===== config.mk =====
export PLATFORM = asap7
export DESIGN_NAME = irrigation_sequencer
export DESIGN_NICKNAME = d
export VERILOG_FILES = /design/src/rtl/irrigation_pkg.sv /design/src/rtl/phase_timer.sv /design/src/rtl/irrigation_sequencer.sv
export SDC_FILE = /design/constraint.sdc
export NUM_CORES = 1
export LEC_CHECK = 0
export ABC_AREA = 0
export BUFFER_PORTS_ARGS = -buffer_cell BUFx2_ASAP7_75t_R
export CAP_MARGIN = 40
export CORE_MARGIN = 2.5
export CORE_UTILIZATION = 57
export CORNER = TC
export DETAILED_ROUTE_END_ITERATION = 6
export PLACE_DENSITY = 0.84
export SYNTH_ARGS = -nofsm -noshare
export SYNTH_HDL_FRONTEND = slang
export SYNTH_HIERARCHICAL = 1
export SYNTH_MINIMUM_KEEP_SIZE = 0
export SYNTH_SLANG_ARGS = --single-unit

===== constraint.sdc =====
# times in ps, capacitances in fF
create_clock -name i_clk -period 645 [get_ports i_clk]
set_input_delay 32.25 -clock i_clk [delete_from_list [all_inputs] [get_ports i_clk]]
set_output_delay 32.25 -clock i_clk [all_outputs]
set_load 3 [all_outputs]

===== src/rtl/irrigation_pkg.sv =====
// Purpose: shared types and constants for the irrigation sequencer (state encoding, request codes, timer width).
// Latency: n/a (declarations only).
// Backpressure: n/a.
package irrigation_pkg;

    // Width of the per-phase minute counter and of every phase-length parameter.
    localparam int PHASE_W = 6;

    // Coded irrigation request coming from the mode encoder.
    localparam logic [1:0] IRG_NONE = 2'b00;
    localparam logic [1:0] IRG_SPR  = 2'b01;
    localparam logic [1:0] IRG_DRIP = 2'b10;
    localparam logic [1:0] IRG_BAD  = 2'b11;

    typedef enum logic [2:0] {
        ST_IDLE     = 3'd0,
        ST_PRIME    = 3'd1,
        ST_SPRINKLE = 3'd2,
        ST_DRIP     = 3'd3,
        ST_DRAIN    = 3'd4,
        ST_FAULT    = 3'd5
    } state_t;

endpackage


===== src/rtl/phase_timer.sv =====
// Purpose: minute counter for one sequencer phase; flags the tick that completes the phase.
// Latency: o_expire is combinational on the terminal tick; o_count updates on the following edge.
// Backpressure: none; every i_tick pulse is consumed unless i_clear is high.
//
// Ports: i_clk/i_rst clock and async active-high reset; i_clear zeroes the count (wins over i_tick);
//        i_tick one-cycle minute pulse; i_length phase length in ticks;
//        o_count saturating tick count; o_expire high when this tick makes the count reach i_length.
module phase_timer
    import irrigation_pkg::*;
(
    input  logic               i_clk,
    input  logic               i_rst,
    input  logic               i_clear,
    input  logic               i_tick,
    input  logic [PHASE_W-1:0] i_length,
    output logic [PHASE_W-1:0] o_count,
    output logic               o_expire
);

    logic [PHASE_W-1:0] r_count;
    logic [PHASE_W:0]   w_count_inc;   // one bit wider so the compare cannot wrap at 63

    assign w_count_inc = {1'b0, r_count} + (PHASE_W+1)'(1);

    // Expire deliberately ignores i_clear: the FSM derives i_clear from its next state,
    // which itself depends on o_expire.
    assign o_expire = i_tick && (w_count_inc == {1'b0, i_length});

    always_ff @(posedge i_clk or posedge i_rst) begin
        if (i_rst) begin
            r_count <= '0;
        end else if (i_clear) begin
            r_count <= '0;
        end else if (i_tick && !(&r_count)) begin
            r_count <= w_count_inc[PHASE_W-1:0];
        end
    end

    assign o_count = r_count;

endmodule


===== src/rtl/irrigation_sequencer.sv =====
// Purpose: timed pump/valve sequencer (prime, sprinkle or drip, drain) with latched fault shutdown.
// Latency: 1 cycle from sampled request/alarm to registered actuator outputs.
// Backpressure: none; requests are sampled only in IDLE (and drip handover in SPRINKLE), otherwise ignored.
//
// Ports: i_clk, i_rst (async active-high); i_tick_min minute pulse; i_coded_irg request code;
//        i_alarm, i_water_low fault levels; i_fault_clr fault acknowledge;
//        o_pump_on, o_valve_spr, o_valve_drip actuators; o_busy, o_fault, o_done status; o_phase_min phase minutes.
module irrigation_sequencer
    import irrigation_pkg::*;
#(
    parameter int PRIME_TICKS = 2,
    parameter int SPR_TICKS   = 10,
    parameter int DRIP_TICKS  = 30,
    parameter int DRAIN_TICKS = 1
) (
    input  logic               i_clk,
    input  logic               i_rst,
    input  logic               i_tick_min,
    input  logic [1:0]         i_coded_irg,
    input  logic               i_alarm,
    input  logic               i_water_low,
    input  logic               i_fault_clr,
    output logic               o_pump_on,
    output logic               o_valve_spr,
    output logic               o_valve_drip,
    output logic               o_busy,
    output logic               o_fault,
    output logic               o_done,
    output logic [PHASE_W-1:0] o_phase_min
);

    localparam logic [PHASE_W-1:0] L_PRIME = PHASE_W'(PRIME_TICKS);
    localparam logic [PHASE_W-1:0] L_SPR   = PHASE_W'(SPR_TICKS);
    localparam logic [PHASE_W-1:0] L_DRIP  = PHASE_W'(DRIP_TICKS);
    localparam logic [PHASE_W-1:0] L_DRAIN = PHASE_W'(DRAIN_TICKS);

    state_t             r_state;
    state_t             w_next_state;
    logic [1:0]         r_mode;
    logic               r_pump_on;
    logic               r_valve_spr;
    logic               r_valve_drip;
    logic               r_busy;
    logic               r_fault;
    logic               r_done;
    logic [PHASE_W-1:0] w_length;
    logic               w_clear;
    logic               w_expire;
    logic               w_fault_cond;

    assign w_fault_cond = i_alarm || i_water_low;

    always_comb begin
        w_length = '0;
        case (r_state)
            ST_PRIME:    w_length = L_PRIME;
            ST_SPRINKLE: w_length = L_SPR;
            ST_DRIP:     w_length = L_DRIP;
            ST_DRAIN:    w_length = L_DRAIN;
            default:     w_length = '0;
        endcase
    end

    // Priority: fault condition, then fault_clr, then phase end / handover.
    always_comb begin
        w_next_state = r_state;
        if (r_state != ST_FAULT && w_fault_cond) begin
            w_next_state = ST_FAULT;
        end else begin
            case (r_state)
                ST_IDLE: begin
                    case (i_coded_irg)
                        IRG_SPR, IRG_DRIP: w_next_state = ST_PRIME;
                        IRG_NONE, IRG_BAD: w_next_state = ST_IDLE;
                        default:           w_next_state = ST_IDLE;
                    endcase
                end
                ST_PRIME: begin
                    if (w_expire) begin
                        w_next_state = (r_mode == IRG_DRIP) ? ST_DRIP : ST_SPRINKLE;
                    end
                end
                ST_SPRINKLE: begin
                    // Handover to drip skips re-priming; 00/11 mean "keep sprinkling".
                    if (i_coded_irg == IRG_DRIP) begin
                        w_next_state = ST_DRIP;
                    end else if (w_expire) begin
                        w_next_state = ST_DRAIN;
                    end
                end
                ST_DRIP: begin
                    if (w_expire) w_next_state = ST_DRAIN;
                end
                ST_DRAIN: begin
                    if (w_expire) w_next_state = ST_IDLE;
                end
                ST_FAULT: begin
                    if (i_fault_clr && !w_fault_cond) w_next_state = ST_IDLE;
                end
                default: w_next_state = ST_IDLE;
            endcase
        end
    end

    // Clearing on every state change swallows a tick that coincides with a transition;
    // holding clear in IDLE/FAULT makes ticks there no-ops.
    assign w_clear = (w_next_state != r_state) || (r_state == ST_IDLE) || (r_state == ST_FAULT);

    phase_timer u_phase_timer (
        .i_clk    (i_clk),
        .i_rst    (i_rst),
        .i_clear  (w_clear),
        .i_tick   (i_tick_min),
        .i_length (w_length),
        .o_count  (o_phase_min),
        .o_expire (w_expire)
    );

    // Outputs are decoded from the next state so they change on the same edge as the state.
    always_ff @(posedge i_clk or posedge i_rst) begin
        if (i_rst) begin
            r_state      <= ST_IDLE;
            r_mode       <= IRG_NONE;
            r_pump_on    <= 1'b0;
            r_valve_spr  <= 1'b0;
            r_valve_drip <= 1'b0;
            r_busy       <= 1'b0;
            r_fault      <= 1'b0;
            r_done       <= 1'b0;
        end else begin
            r_state <= w_next_state;
            if (r_state == ST_IDLE && w_next_state == ST_PRIME) begin
                r_mode <= i_coded_irg;
            end else if (r_state == ST_SPRINKLE && w_next_state == ST_DRIP) begin
                r_mode <= IRG_DRIP;
            end
            r_pump_on    <= (w_next_state == ST_PRIME) || (w_next_state == ST_SPRINKLE) ||
                            (w_next_state == ST_DRIP);
            r_valve_spr  <= (w_next_state == ST_SPRINKLE);
            r_valve_drip <= (w_next_state == ST_DRIP);
            r_busy       <= (w_next_state != ST_IDLE) && (w_next_state != ST_FAULT);
            r_fault      <= (w_next_state == ST_FAULT);
            r_done       <= (r_state == ST_DRAIN) && (w_next_state == ST_IDLE);
        end
    end

    assign o_pump_on    = r_pump_on;
    assign o_valve_spr  = r_valve_spr;
    assign o_valve_drip = r_valve_drip;
    assign o_busy       = r_busy;
    assign o_fault      = r_fault;
    assign o_done       = r_done;

endmodule


==> key figures, run 1 <==
Status
  • Status: finished clean

Route
  • Via count: 1324
  • Routed vias/inst: around 6.2
  • M4 routed WL: 46 microns
  • Remaining antenna violation count: 0
  • DRC violations left: 0
  • DR WL M3: approximately 160 microns
  • Initial drt markers: 18
  • Pre-antenna DRT Iters: 2
  • Total Routed Length: ~330 microns
  • M2 WL: 118 microns
  • Avg WL per Cell: 1.58 microns

Critical path
  • Crit end category: register
  • Critical-path cell list: INVx5, AND3x1, XOR2x2, OR5x1, INVx1, OR3x1, AND5x1, INVx1, AO21x1, AOI22x1, AND2x2, XNOR2x2, OR3x1, INVx1, OA211x2
  • Cell mode on critical path: INVx1
  • CP Launch Type: register
  • CP Data Arrival Time: 589 ps
  • Crit path max-delay cell type: DFFASRHQNx1
  • CP delay by family, top: simple AND/OR/NAND/NOR gates
  • Crit path largest cell delay: 101 ps
  • Crit. path cell count: 15
  • WP buf/inv: 4
  • CP max FO: 10
  • Required time of the critical path: 674 ps
  • Crit Path Class: register to register
  • R2r worst-path depth: 15

Pwr
  • Final Power: 0.0560 mW
  • Lkg Pwr: 16.5 nW
  • Pwr dens: between 2000 and 3000 nW/um^2
  • P_int: 0.0378 mW
  • Gate power share: 21.8%
  • Sequential share of power: 40.3%
  • Net Sw Power: between 0.015 and 0.02 mW
  • Sw frac: between 30% and 40%
  • Clock power share: 37.9%
  • VDD IR-drop max: 1.73 mV

CTS
  • CTS tree: done
  • Cts-stage hold buffer count: 1
  • Num CTS Buffers: 3
  • Resized cells post-CTS: 0
  • H-tree depth reported by CTS: 1
  • Worst skew pair latency: 45 ps
  • Clk sinks: 17
  • Clock transition at the registers of the reported paths: 31 ps
  • CTS Buffer Depth: 2
  • Clock root buffer: BUFx2
  • Setup bufs post-CTS: 0

Yosys
  • Ys async rst share: 100%
  • Largest cells by area after synthesis: DFFASRHQNx1 (36%), INVx1 (7.2%), AND3x1 (5.5%)
  • Compound-cell area share of the yosys netlist: 17.1%
  • Synth warn: 33
  • FF+latch count, synth: 17
  • Main combinational cell family by area after synthesis: simple AND/OR/NAND/NOR gates
  • Synth unique cells: 39
  • Top cell type's share of synthesized area: 36.5%
  • Mapped Cells: 136
  • Post-synthesis xor/xnor area fraction: 9.17%
  • Register area share after synthesis: between 30% and 40%
  • Adder-Cell Fraction of Synth Area: 0%
  • Area leader, netlist: DFFASRHQNx1
  • Simple-Gate Fraction of Synth Area: 26.3%
  • Top FF cell, synth: DFFASRHQNx1
  • Mapped Area: approximately 18 sq um
  • Mean Syn Cell Area: 0.130 sq um

STA
  • # setup viols final: 0
  • Crit path time final: 560 ps
  • Worst setup margin: 85.1 ps
  • Setup_tns: 0 ps
  • RSZ-0062 raised after global routing: no
  • Layout Skew: 4.20 ps
  • Slew @ Worst Pin: a little under 100 ps
  • Final hold violation count: 0
  • Relative slew slack: between 60% and 70%
  • Max-slew violations: 0
  • Min Hold Slack: ~7.3 ps
  • Final period util: 86.8%
  • Fmax: around 1.8 GHz

Final layout
  • Final non-filler cell total: 212
  • Area growth from synthesis to layout: 19.6%
  • Core occupancy in the finished layout: 74.7%
  • Nets: 183
  • Post-route cell area: between 20 and 25 sq um
  • # diodes: 0
  • Share of cells above drive strength 1: around 36%
  • FILL cells: about 150

Global routing
  • Global Route M4 Usage: approximately 1.3%
  • Most used routing layer: M2
  • Total track usage: 3.61%
  • Gr ovfl total: 0
  • First-pass GRT wire length: 535 microns
  • GR Util M2: 7.81%
  • Largest net degree at the start of global routing: 12
  • GR M3 Demand/Resource: between 6 and 7%
  • Vias in the first global route: between 1000 and 1500

Run
  • Maxcap violations: 0

Floorplan
  • Die H: 10.6 microns
  • Die area: 112 sq um
  • Ports: 20
  • Core Box Area: 28.3 sq um
  • Rows: 19
  • Starting Density: 62.5%
  • Die width: 10.6 microns

Place
  • Placed cells: just over 200
  • Placer Congestion: 0.478
  • Placed Area: 20.6 sq um
  • Port Buffer Count: 19
  • Pre-CTS WS: a little over 90 ps
  • Detailed Place HPWL: 278 microns

Min path
  • HP Class: input pin to asynchronous set/reset pin
## kinds of logic (layout without fill, tap and decap cells)
group	count (synthesis)	after routing
AO/OA/AOI/OAI	25	25
XOR/XNOR	10	10
buffers and inverters	35	57
flip-flops	17	17
other	3	19
AND/OR/NAND/NOR	46	46
## registers in the layout (all words and copies together), names as in the netlist
| register | flops |
|---|---|
| o_pump_on | 1 |
| u_phase_timer/o_count | 6 |
| o_valve_spr | 1 |
| o_fault | 1 |
| o_busy | 1 |
| o_done | 1 |
| r_mode | 2 |
| o_valve_drip | 1 |
| r_state | 3 |
## path summary, 6_finish.rpt
kind,slack [ps],end,from
worst max-delay path,85,u_phase_timer/o_count[0],r_state[1]
worst min-delay path,7,u_phase_timer/o_count[0],i_rst
worst max register to register,85,u_phase_timer/o_count[0],r_state[1]
worst min register to register,56,r_mode[0],r_mode[0]
max in group asynchronous,601,r_mode[0],i_rst
min in group i_clk,14,r_mode[0],i_coded_irg[0]
## cells in the final DEF (no fill, tap or decap), types with 3 or more instances in the layout
| cell | instances |
|---|---|
| OA21x2 | 4 |
| BUFx2 | 23 |
| XNOR2x2 | 4 |
| DFFASRHQNx1 | 17 |
| NAND2x1 | 3 |
| TIEHIx1 | 17 |
| INVx1 | 29 |
| XOR2x2 | 5 |
| NOR2x1 | 3 |
| OA211x2 | 3 |
| OAI21x1 | 4 |
| AND2x2 | 8 |
| OR3x1 | 5 |
| AO21x1 | 5 |
| AND3x1 | 11 |
## metal layers
layer | up-vias | part of all wire, %
M2 | 723 | 35
M3 | 87 | 47
M1 | 503 | -
M5 | 0 | 3.6
M4 | 11 | 14
M7 | - | 0
M6 | 0 | 0
## area by class of cell
class | count | area, sq um | area share, %
inverters | 33 | 1.56 | 7.39
well taps | 38 | 1.11 | 5.25
repair buffers | 20 | 1.46 | 6.91
multi-input cells | 81 | 9.29 | 44.0
flip-flops and latches | 17 | 6.44 | 30.5
tie cells | 19 | 0.831 | 3.94
clock buffers | 4 | 0.423 | 2.00
## power groups by stage
stage                     Sequential (mW)  Clock, mW  Combinational, mW
after floorplan                    0.0228          0            0.00998
after global placement             0.0232          0             0.0119
after detailed placement           0.0233          0             0.0120
after CTS                          0.0226     0.0213             0.0122
after global routing               0.0226     0.0222             0.0129
final                              0.0226     0.0212             0.0122
## worst reg2reg max path: cells and delay by family (launching register included)
| family | cells | stage delay [ps] |
|---|---|---|
| DFF | 1 | 101 |
| xor gates and xnor gates | 2 | 70 |
| and+or+nand+nor | 6 | 220 |
| buffers and inverters | 4 | 74 |
| AOI/OAI and AO/OA | 3 | 79 |
## cell usage after synthesis, drive strengths merged, types with 2 or more instances
master     number
INV            33
DFFASRHQN      17
AND3           13
AND2            8
AO21            5
OR3             5
XNOR2           5
XOR2            5
NAND2           4
OA21            4
OAI21           4
AND5            3
NOR2            3
OA211           3
AND4            2
AOI211          2
AOI21           2
BUF             2
OR2             2
OR4             2
OR5             2
TIEHI           2
Note: power is estimated with default switching activity, not from simulation.
==> run 2, diff against run 1 <==
--- a/config.mk
+++ b/config.mk
@@ -9,10 +9,10 @@
 export BUFFER_PORTS_ARGS = -buffer_cell BUFx2_ASAP7_75t_R
 export CAP_MARGIN = 40
 export CORE_MARGIN = 2.5
-export CORE_UTILIZATION = 57
+export CORE_UTILIZATION = 44
 export CORNER = TC
 export DETAILED_ROUTE_END_ITERATION = 6
-export PLACE_DENSITY = 0.84
+export PLACE_DENSITY = 0.69
 export SYNTH_ARGS = -nofsm -noshare
 export SYNTH_HDL_FRONTEND = slang
 export SYNTH_HIERARCHICAL = 1
==> run 2 against run 1 <==
Against the previous run: critical path depth is the same; fmax is essentially flat; clock-buffer cell count stayed put; combinational power barely moved; clock skew about the same; critical path type unchanged; largest cell class unchanged; highest routed layer unchanged.
==> key figures, run 2 (synthesis results as in run 1) <==
Floorplan
  • Core Box Area: 37.2 sq um (was 28.3 sq um)
  • Die area: 128 sq um (was 112 sq um)
  • Ports: 20 (unchanged)
  • Starting Density: 47.5% (was 62.5%)
  • Die H: 11.3 microns (was 10.6 microns)
  • Die width: 11.3 microns (was 10.6 microns)
  • Rows: 22 (was 19)

Critical path
  • Setup crit start: r_state[1] (unchanged)
  • Crit end category: register (unchanged)
  • CP Launch Type: register (unchanged)
  • Required time of the critical path: 675 ps (was 674 ps)
  • Crit Path Class: register to register (unchanged)
  • Crit path max-delay cell type: DFFASRHQNx1 (unchanged)
  • Critical R2R Launch: r_state[1] (unchanged)
  • Crit path largest cell delay: 102 ps (was 101 ps)
  • CP max FO: 10 (unchanged)
  • Critical-path cell list: INVx5, AND3x1, XOR2x2, OR5x1, INVx1, OR3x1, AND5x1, INVx1, AO21x1, AOI22x1, AND2x2, XNOR2x2, OR3x1, INVx1, OA211x2 (unchanged)
  • CP Data Arrival Time: 590 ps (was 589 ps)
  • Cell mode on critical path: INVx1 (unchanged)

CTS
  • Resized cells post-CTS: 0 (unchanged)
  • Clock transition at the registers of the reported paths: 33 ps (was 31 ps)
  • Clock root buffer: BUFx2 (unchanged)
  • Num CTS Buffers: 3 (unchanged)
  • H-tree depth reported by CTS: 1 (unchanged)
  • Worst skew pair latency: 46 ps (was 45 ps)
  • CTS Buffer Depth: 2 (unchanged)
  • CTS tree: done (unchanged)
  • Clk sinks: 17 (unchanged)

Global routing
  • Largest net degree at the start of global routing: 12 (unchanged)
  • Vias in the first global route: 1180 (was 1144)
  • Gr ovfl total: 0 (unchanged)
  • First-pass GRT wire length: 559 microns (was 535 microns)
  • Total track usage: 3.32% (was 3.61%)

STA
  • RSZ-0062 raised after global routing: no (unchanged)
  • # setup viols final: 0 (unchanged)
  • Setup_tns: 0 ps (unchanged)
  • Fmax: 1.79 GHz (about the same)
  • Layout Skew: 4.23 ps (was 4.20 ps)
  • Crit path time final: 560 ps (about the same)
  • Max-slew violations: 0 (unchanged)
  • Final period util: 86.8% (about the same)
  • Final hold violation count: 0 (unchanged)
  • Slew @ Worst Pin: 97.1 ps (was 98.6 ps)
  • Relative slew slack: 69.7% (was 69.2%)
  • Min Hold Slack: 8.07 ps (was 7.31 ps)

Final layout
  • # diodes: 0 (unchanged)
  • Max FFs per register: 6 (unchanged)
  • Share of cells above drive strength 1: 35.6% (unchanged)
  • FILL cells: 228 (was 145)
  • Most common cell after layout, fill and taps aside: INVx1 (unchanged)
  • Core occupancy in the finished layout: 57.2% (was 74.7%)
  • Most frequent cells in the layout: INVx1 (29), BUFx2 (23), DFFASRHQNx1 (17), TIEHIx1 (17), AND3x1 (11) (unchanged)
  • Nets: 183 (unchanged)
  • Area growth from synthesis to layout: 20.6% (was 19.6%)

Place
  • Port Buffer Count: 19 (unchanged)
  • Placer Congestion: 0.474 (was 0.478)
  • Detailed Place HPWL: 280 microns (was 278 microns)

Pwr
  • Pwr dens: 2670 nW/um^2 (was 2650 nW/um^2)
  • Final Power: 0.0567 mW (was 0.0560 mW)
  • VDD IR-drop max: 0.835 mV (was 1.73 mV)
  • Lkg Pwr: 16.5 nW (unchanged)

Route
  • Remaining antenna violation count: 0 (unchanged)
  • Via count: 1291 (was 1324)
  • Routed vias/inst: 5.92 (was 6.25)
  • Total Routed Length: 339 microns (was 334 microns)
  • DRC violations left: 0 (unchanged)
  • Initial drt markers: 36 (was 18)
  • Avg WL per Cell: 1.56 microns (was 1.58 microns)
  • Pre-antenna DRT Iters: 2 (unchanged)

Status
  • Status: finished clean (unchanged)

Run
  • Maxcap violations: 0 (unchanged)

Min path
  • HP Class: input pin to asynchronous set/reset pin (unchanged)
run 2: cell counts in the layout (fill, tap and decap cells not counted):
No cell type changed its count.
run 2: critical path, delay by kind of cell, from the launching register on:
family	cells	cell delay (ps)
xor+xnor	2	69
flops	1	102
compound gates	3	78
simple gates	6	219
buf+inv	4	71
run 2: report_power, final:
part	internal, mW	switching (mW)	total (mW)
Sequential	0.0214	0.00117	0.0226
Combinational	0.00509	0.00712	0.0122
Clock	0.0113	0.0107	0.0220
Total	0.0378	0.0190	0.0567
run 2: what timing repair did:
item,in CTS,in global routing
hold buffers,1,0
setup buffers,0,0
endpoints found under the setup margin,0,0
endpoints found under the hold margin,6,0
run 2: worst paths after layout:
kind / endpoint / cells past startpoint / slack (ps)
max reg2reg: u_phase_timer/o_count[0] / 15 / 85
max: u_phase_timer/o_count[0] / 15 / 85
min: u_phase_timer/o_count[1] / 3 / 8
min in group i_clk: r_mode[0] / 3 / 9
max in group asynchronous: r_state[0] / 3 / 603
min reg2reg: r_mode[0] / 1 / 56
run 2: per-stage QoR:
step	setup slack [ps]	instances	cell area, sq um
2_1_floorplan	128	152	18.4
3_3_place_gp	92.1	213	20.8
3_5_place_dp	93.2	213	20.8
4_1_cts	86.0	218	21.3
5_1_grt	69.5	218	21.3
6_report	85.2	218	21.3
run 2: final cells by class:
cell class | count | area, sq um | area share [%]
Tie cell | 19 | 0.831 | 3.90
Multi-Input combinational cell | 81 | 9.29 | 43.6
Clock buffer | 4 | 0.423 | 1.99
Tap cell | 44 | 1.28 | 6.03
Timing Repair Buffer | 20 | 1.46 | 6.85
Inverter | 33 | 1.56 | 7.33
Sequential cell | 17 | 6.44 | 30.3
run 2: routing by layer:
| layer | up-vias | GRT usage [%] | wire length, microns |
|---|---|---|---|
| M4 | 13 | 1.50 | 35 |
| M5 | 0 | 1.40 | 13 |
| M2 | 712 | 7.19 | 129 |
| M3 | 62 | 6.13 | 161 |
| M7 | - | 0 | 0 |
| M1 | 504 | - | - |
| M6 | 0 | 0 | 0 |
==> run 3, diff against run 2 <==
==> constraint.sdc (replaced) <==
# times in ps, capacitances in fF
create_clock -name i_clk -period 690 [get_ports i_clk]
set_input_delay 34.5 -clock i_clk [delete_from_list [all_inputs] [get_ports i_clk]]
set_output_delay 34.5 -clock i_clk [all_outputs]
set_load 3 [all_outputs]
==> run 3 against run 2 <==
Against the previous run: register-to-register slack improved by 41 ps; critical path depth unchanged; clock power down 9.5%; design area did not move; die area is the same; worst setup slack improved by 41 ps; critical endpoint is now u_phase_timer/o_count[3]; highest routed layer unchanged.
==> key figures, run 3 (synthesis results as in run 1) <==
Final layout
  • Final non-filler cell total: 218 (unchanged)
  • FILL cells: 213 (was 228)
  • Most common cell after layout, fill and taps aside: INVx1 (unchanged)
  • Nets: 183 (unchanged)
  • # diodes: 0 (unchanged)
  • Max FFs per register: 6 (unchanged)
  • Share of cells above drive strength 1: 35.6% (unchanged)
  • Area growth from synthesis to layout: 20.6% (unchanged)
  • Most frequent cells in the layout: INVx1 (29), BUFx2 (23), DFFASRHQNx1 (17), TIEHIx1 (17), AND3x1 (11) (unchanged)

CTS
  • Clock transition at the registers of the reported paths: 33 ps (about the same)
  • H-tree depth reported by CTS: 1 (unchanged)
  • Num CTS Buffers: 3 (unchanged)
  • Clock root buffer: BUFx2 (unchanged)
  • CTS Buffer Depth: 2 (unchanged)
  • CTS tree: done (unchanged)
  • Resized cells post-CTS: 0 (unchanged)
  • Worst skew pair latency: 45 ps (was 46 ps)
  • Clk sinks: 17 (unchanged)

Place
  • Port Buffer Count: 19 (unchanged)
  • Detailed Place HPWL: 278 microns (was 280 microns)
  • Placer Congestion: 0.469 (was 0.474)
  • Placed cells: 213 (unchanged)
  • Pre-CTS WS: 138 ps (was 93.2 ps)

Critical path
  • Crit Path Class: register to register (unchanged)
  • CP max FO: 10 (unchanged)
  • Crit path max-delay cell type: DFFASRHQNx1 (unchanged)
  • Crit end category: register (unchanged)
  • Crit. path cell count: 15 (unchanged)
  • CP Launch Type: register (unchanged)
  • CP Data Arrival Time: 591 ps (was 590 ps)
  • Critical-path cell list: INVx5, AND3x1, XOR2x2, OR5x1, INVx1, OR3x1, AND5x1, INVx1, AO21x1, AOI22x1, AND2x2, XNOR2x2, OR3x1, INVx1, AND3x1 (was INVx5, AND3x1, XOR2x2, OR5x1, INVx1, OR3x1, AND5x1, INVx1, AO21x1, AOI22x1, AND2x2, XNOR2x2, OR3x1, INVx1, OA211x2)
  • Crit path largest cell delay: 103 ps (was 102 ps)
  • WP buf/inv: 4 (unchanged)
  • Cell mode on critical path: INVx1 (unchanged)
  • R2r worst-path depth: 15 (unchanged)
  • Required time of the critical path: 718 ps (was 675 ps)
  • CP delay by family, top: simple AND/OR/NAND/NOR gates (unchanged)

Floorplan
  • Starting Density: 47.5% (unchanged)
  • Die area: 128 sq um (unchanged)
  • Rows: 22 (unchanged)
  • Die width: 11.3 microns (unchanged)
  • Core Box Area: 37.2 sq um (unchanged)
  • Die H: 11.3 microns (unchanged)
  • Ports: 20 (unchanged)

Pwr
  • Clock power share: 37.9% (was 38.7%)
  • VDD IR-drop max: 0.776 mV (was 0.835 mV)
  • Sw frac: 32.6% (was 33.4%)
  • Gate power share: 21.8% (was 21.5%)
  • Final Power: 0.0524 mW (was 0.0567 mW)
  • Lkg Pwr: 16.5 nW (unchanged)
  • Sequential share of power: 40.2% (was 39.7%)
  • Pwr dens: 2460 nW/um^2 (was 2670 nW/um^2)
  • P_int: 0.0353 mW (was 0.0378 mW)
  • Net Sw Power: 0.0171 mW (was 0.0190 mW)

Route
  • Total Routed Length: 323 microns (was 339 microns)
  • Routed vias/inst: 5.70 (was 5.92)
  • Via count: 1243 (was 1291)
  • M4 routed WL: 33 microns (was 35 microns)
  • DRC violations left: 0 (unchanged)
  • M2 WL: 135 microns (was 129 microns)
  • Avg WL per Cell: 1.48 microns (was 1.56 microns)
  • DR WL M3: 143 microns (was 161 microns)
  • Remaining antenna violation count: 0 (unchanged)
  • Initial drt markers: 39 (was 36)
  • Pre-antenna DRT Iters: 2 (unchanged)

STA
  • Slew @ Worst Pin: 101 ps (was 97.1 ps)
  • Relative slew slack: 68.6% (was 69.7%)
  • RSZ-0062 raised after global routing: no (unchanged)
  • Worst setup margin: 127 ps (was 85.2 ps)
  • Min Hold Slack: 12.6 ps (was 8.07 ps)
  • Setup_tns: 0 ps (unchanged)
  • Layout Skew: 4.68 ps (was 4.23 ps)
  • Max-slew violations: 0 (unchanged)
  • # setup viols final: 0 (unchanged)
  • Crit path time final: 563 ps (was 560 ps)
  • Final period util: 81.7% (was 86.8%)
  • Fmax: 1.77 GHz (was 1.79 GHz)
  • Final hold violation count: 0 (unchanged)

Run
  • Maxcap violations: 0 (unchanged)

Min path
  • HP Class: input pin to asynchronous set/reset pin (unchanged)

Global routing
  • First-pass GRT wire length: 529 microns (was 559 microns)
  • Largest net degree at the start of global routing: 12 (unchanged)
  • Vias in the first global route: 1139 (was 1180)
  • Gr ovfl total: 0 (unchanged)
  • Total track usage: 3.16% (was 3.32%)

Status
  • Status: finished clean (unchanged)
## run 3: cell counts in the layout (fill, tap and decap cells not counted)
Identical to the previous run, type by type.
## run 3: power groups by stage
stage          Combinational (mW)  Clock, mW  Sequential, mW
6_report                   0.0114     0.0199          0.0211
5_1_grt                    0.0121     0.0212          0.0211
4_1_cts                    0.0115     0.0203          0.0211
3_5_place_dp               0.0114          0          0.0217
3_3_place_gp               0.0113          0          0.0217
2_1_floorplan             0.00933          0          0.0213
## run 3: timing repair
action | 4_1_cts | 5_1_grt
setup buffers | 0 | 0
hold buffers | 1 | 0
hold endpoints to repair | 6 | 0
endpoints found under the setup margin | 0 | 0
## run 3: final cells by class
type,instances,area [sq um],share of cell area (%)
multi-input cells,81,9.29,43.6
repair buffers,20,1.46,6.85
tie cells,19,0.831,3.90
flip-flops and latches,17,6.44,30.3
clock buffers,4,0.423,1.99
inverters,33,1.56,7.33
well taps,44,1.28,6.03
## run 3: layer usage
metal / part of all wire (%) / up-vias / track usage, %
M7: 0 / - / 0
M5: 3.4 / 0 / 1.27
M1: - / 504 / -
M3: 44 / 59 / 5.74
M4: 10 / 9 / 1.47
M6: 0 / 0 / 0
M2: 42 / 671 / 6.97
## run 3: final timing paths
check / slack, ps / startpoint / to
setup / recovery: 127 / r_state[1] / u_phase_timer/o_count[3]
hold / removal: 13 / i_rst / u_phase_timer/o_count[1]
setup reg to reg: 127 / r_state[1] / u_phase_timer/o_count[3]
hold reg to reg: 56 / r_mode[0] / r_mode[0]
max in group asynchronous: 644 / i_rst / o_done
min in group i_clk: 13 / i_coded_irg[0] / r_mode[0]
## run 3: stage by stage
step	cell area, sq um	util, %
final	21.3	57.2
after global routing	21.3	57.2
after CTS	21.3	57.2
after detailed placement	20.8	55.9
after global placement	20.8	55.9
after floorplan	18.4	-
## run 3: worst reg2reg max path: cells and delay by family, from the launching register on
kind            cells  stage delay [ps]
flops               1              103
xor+xnor            2               69
simple gates        7              249
compound gates      2               49
buf+inv             4               75
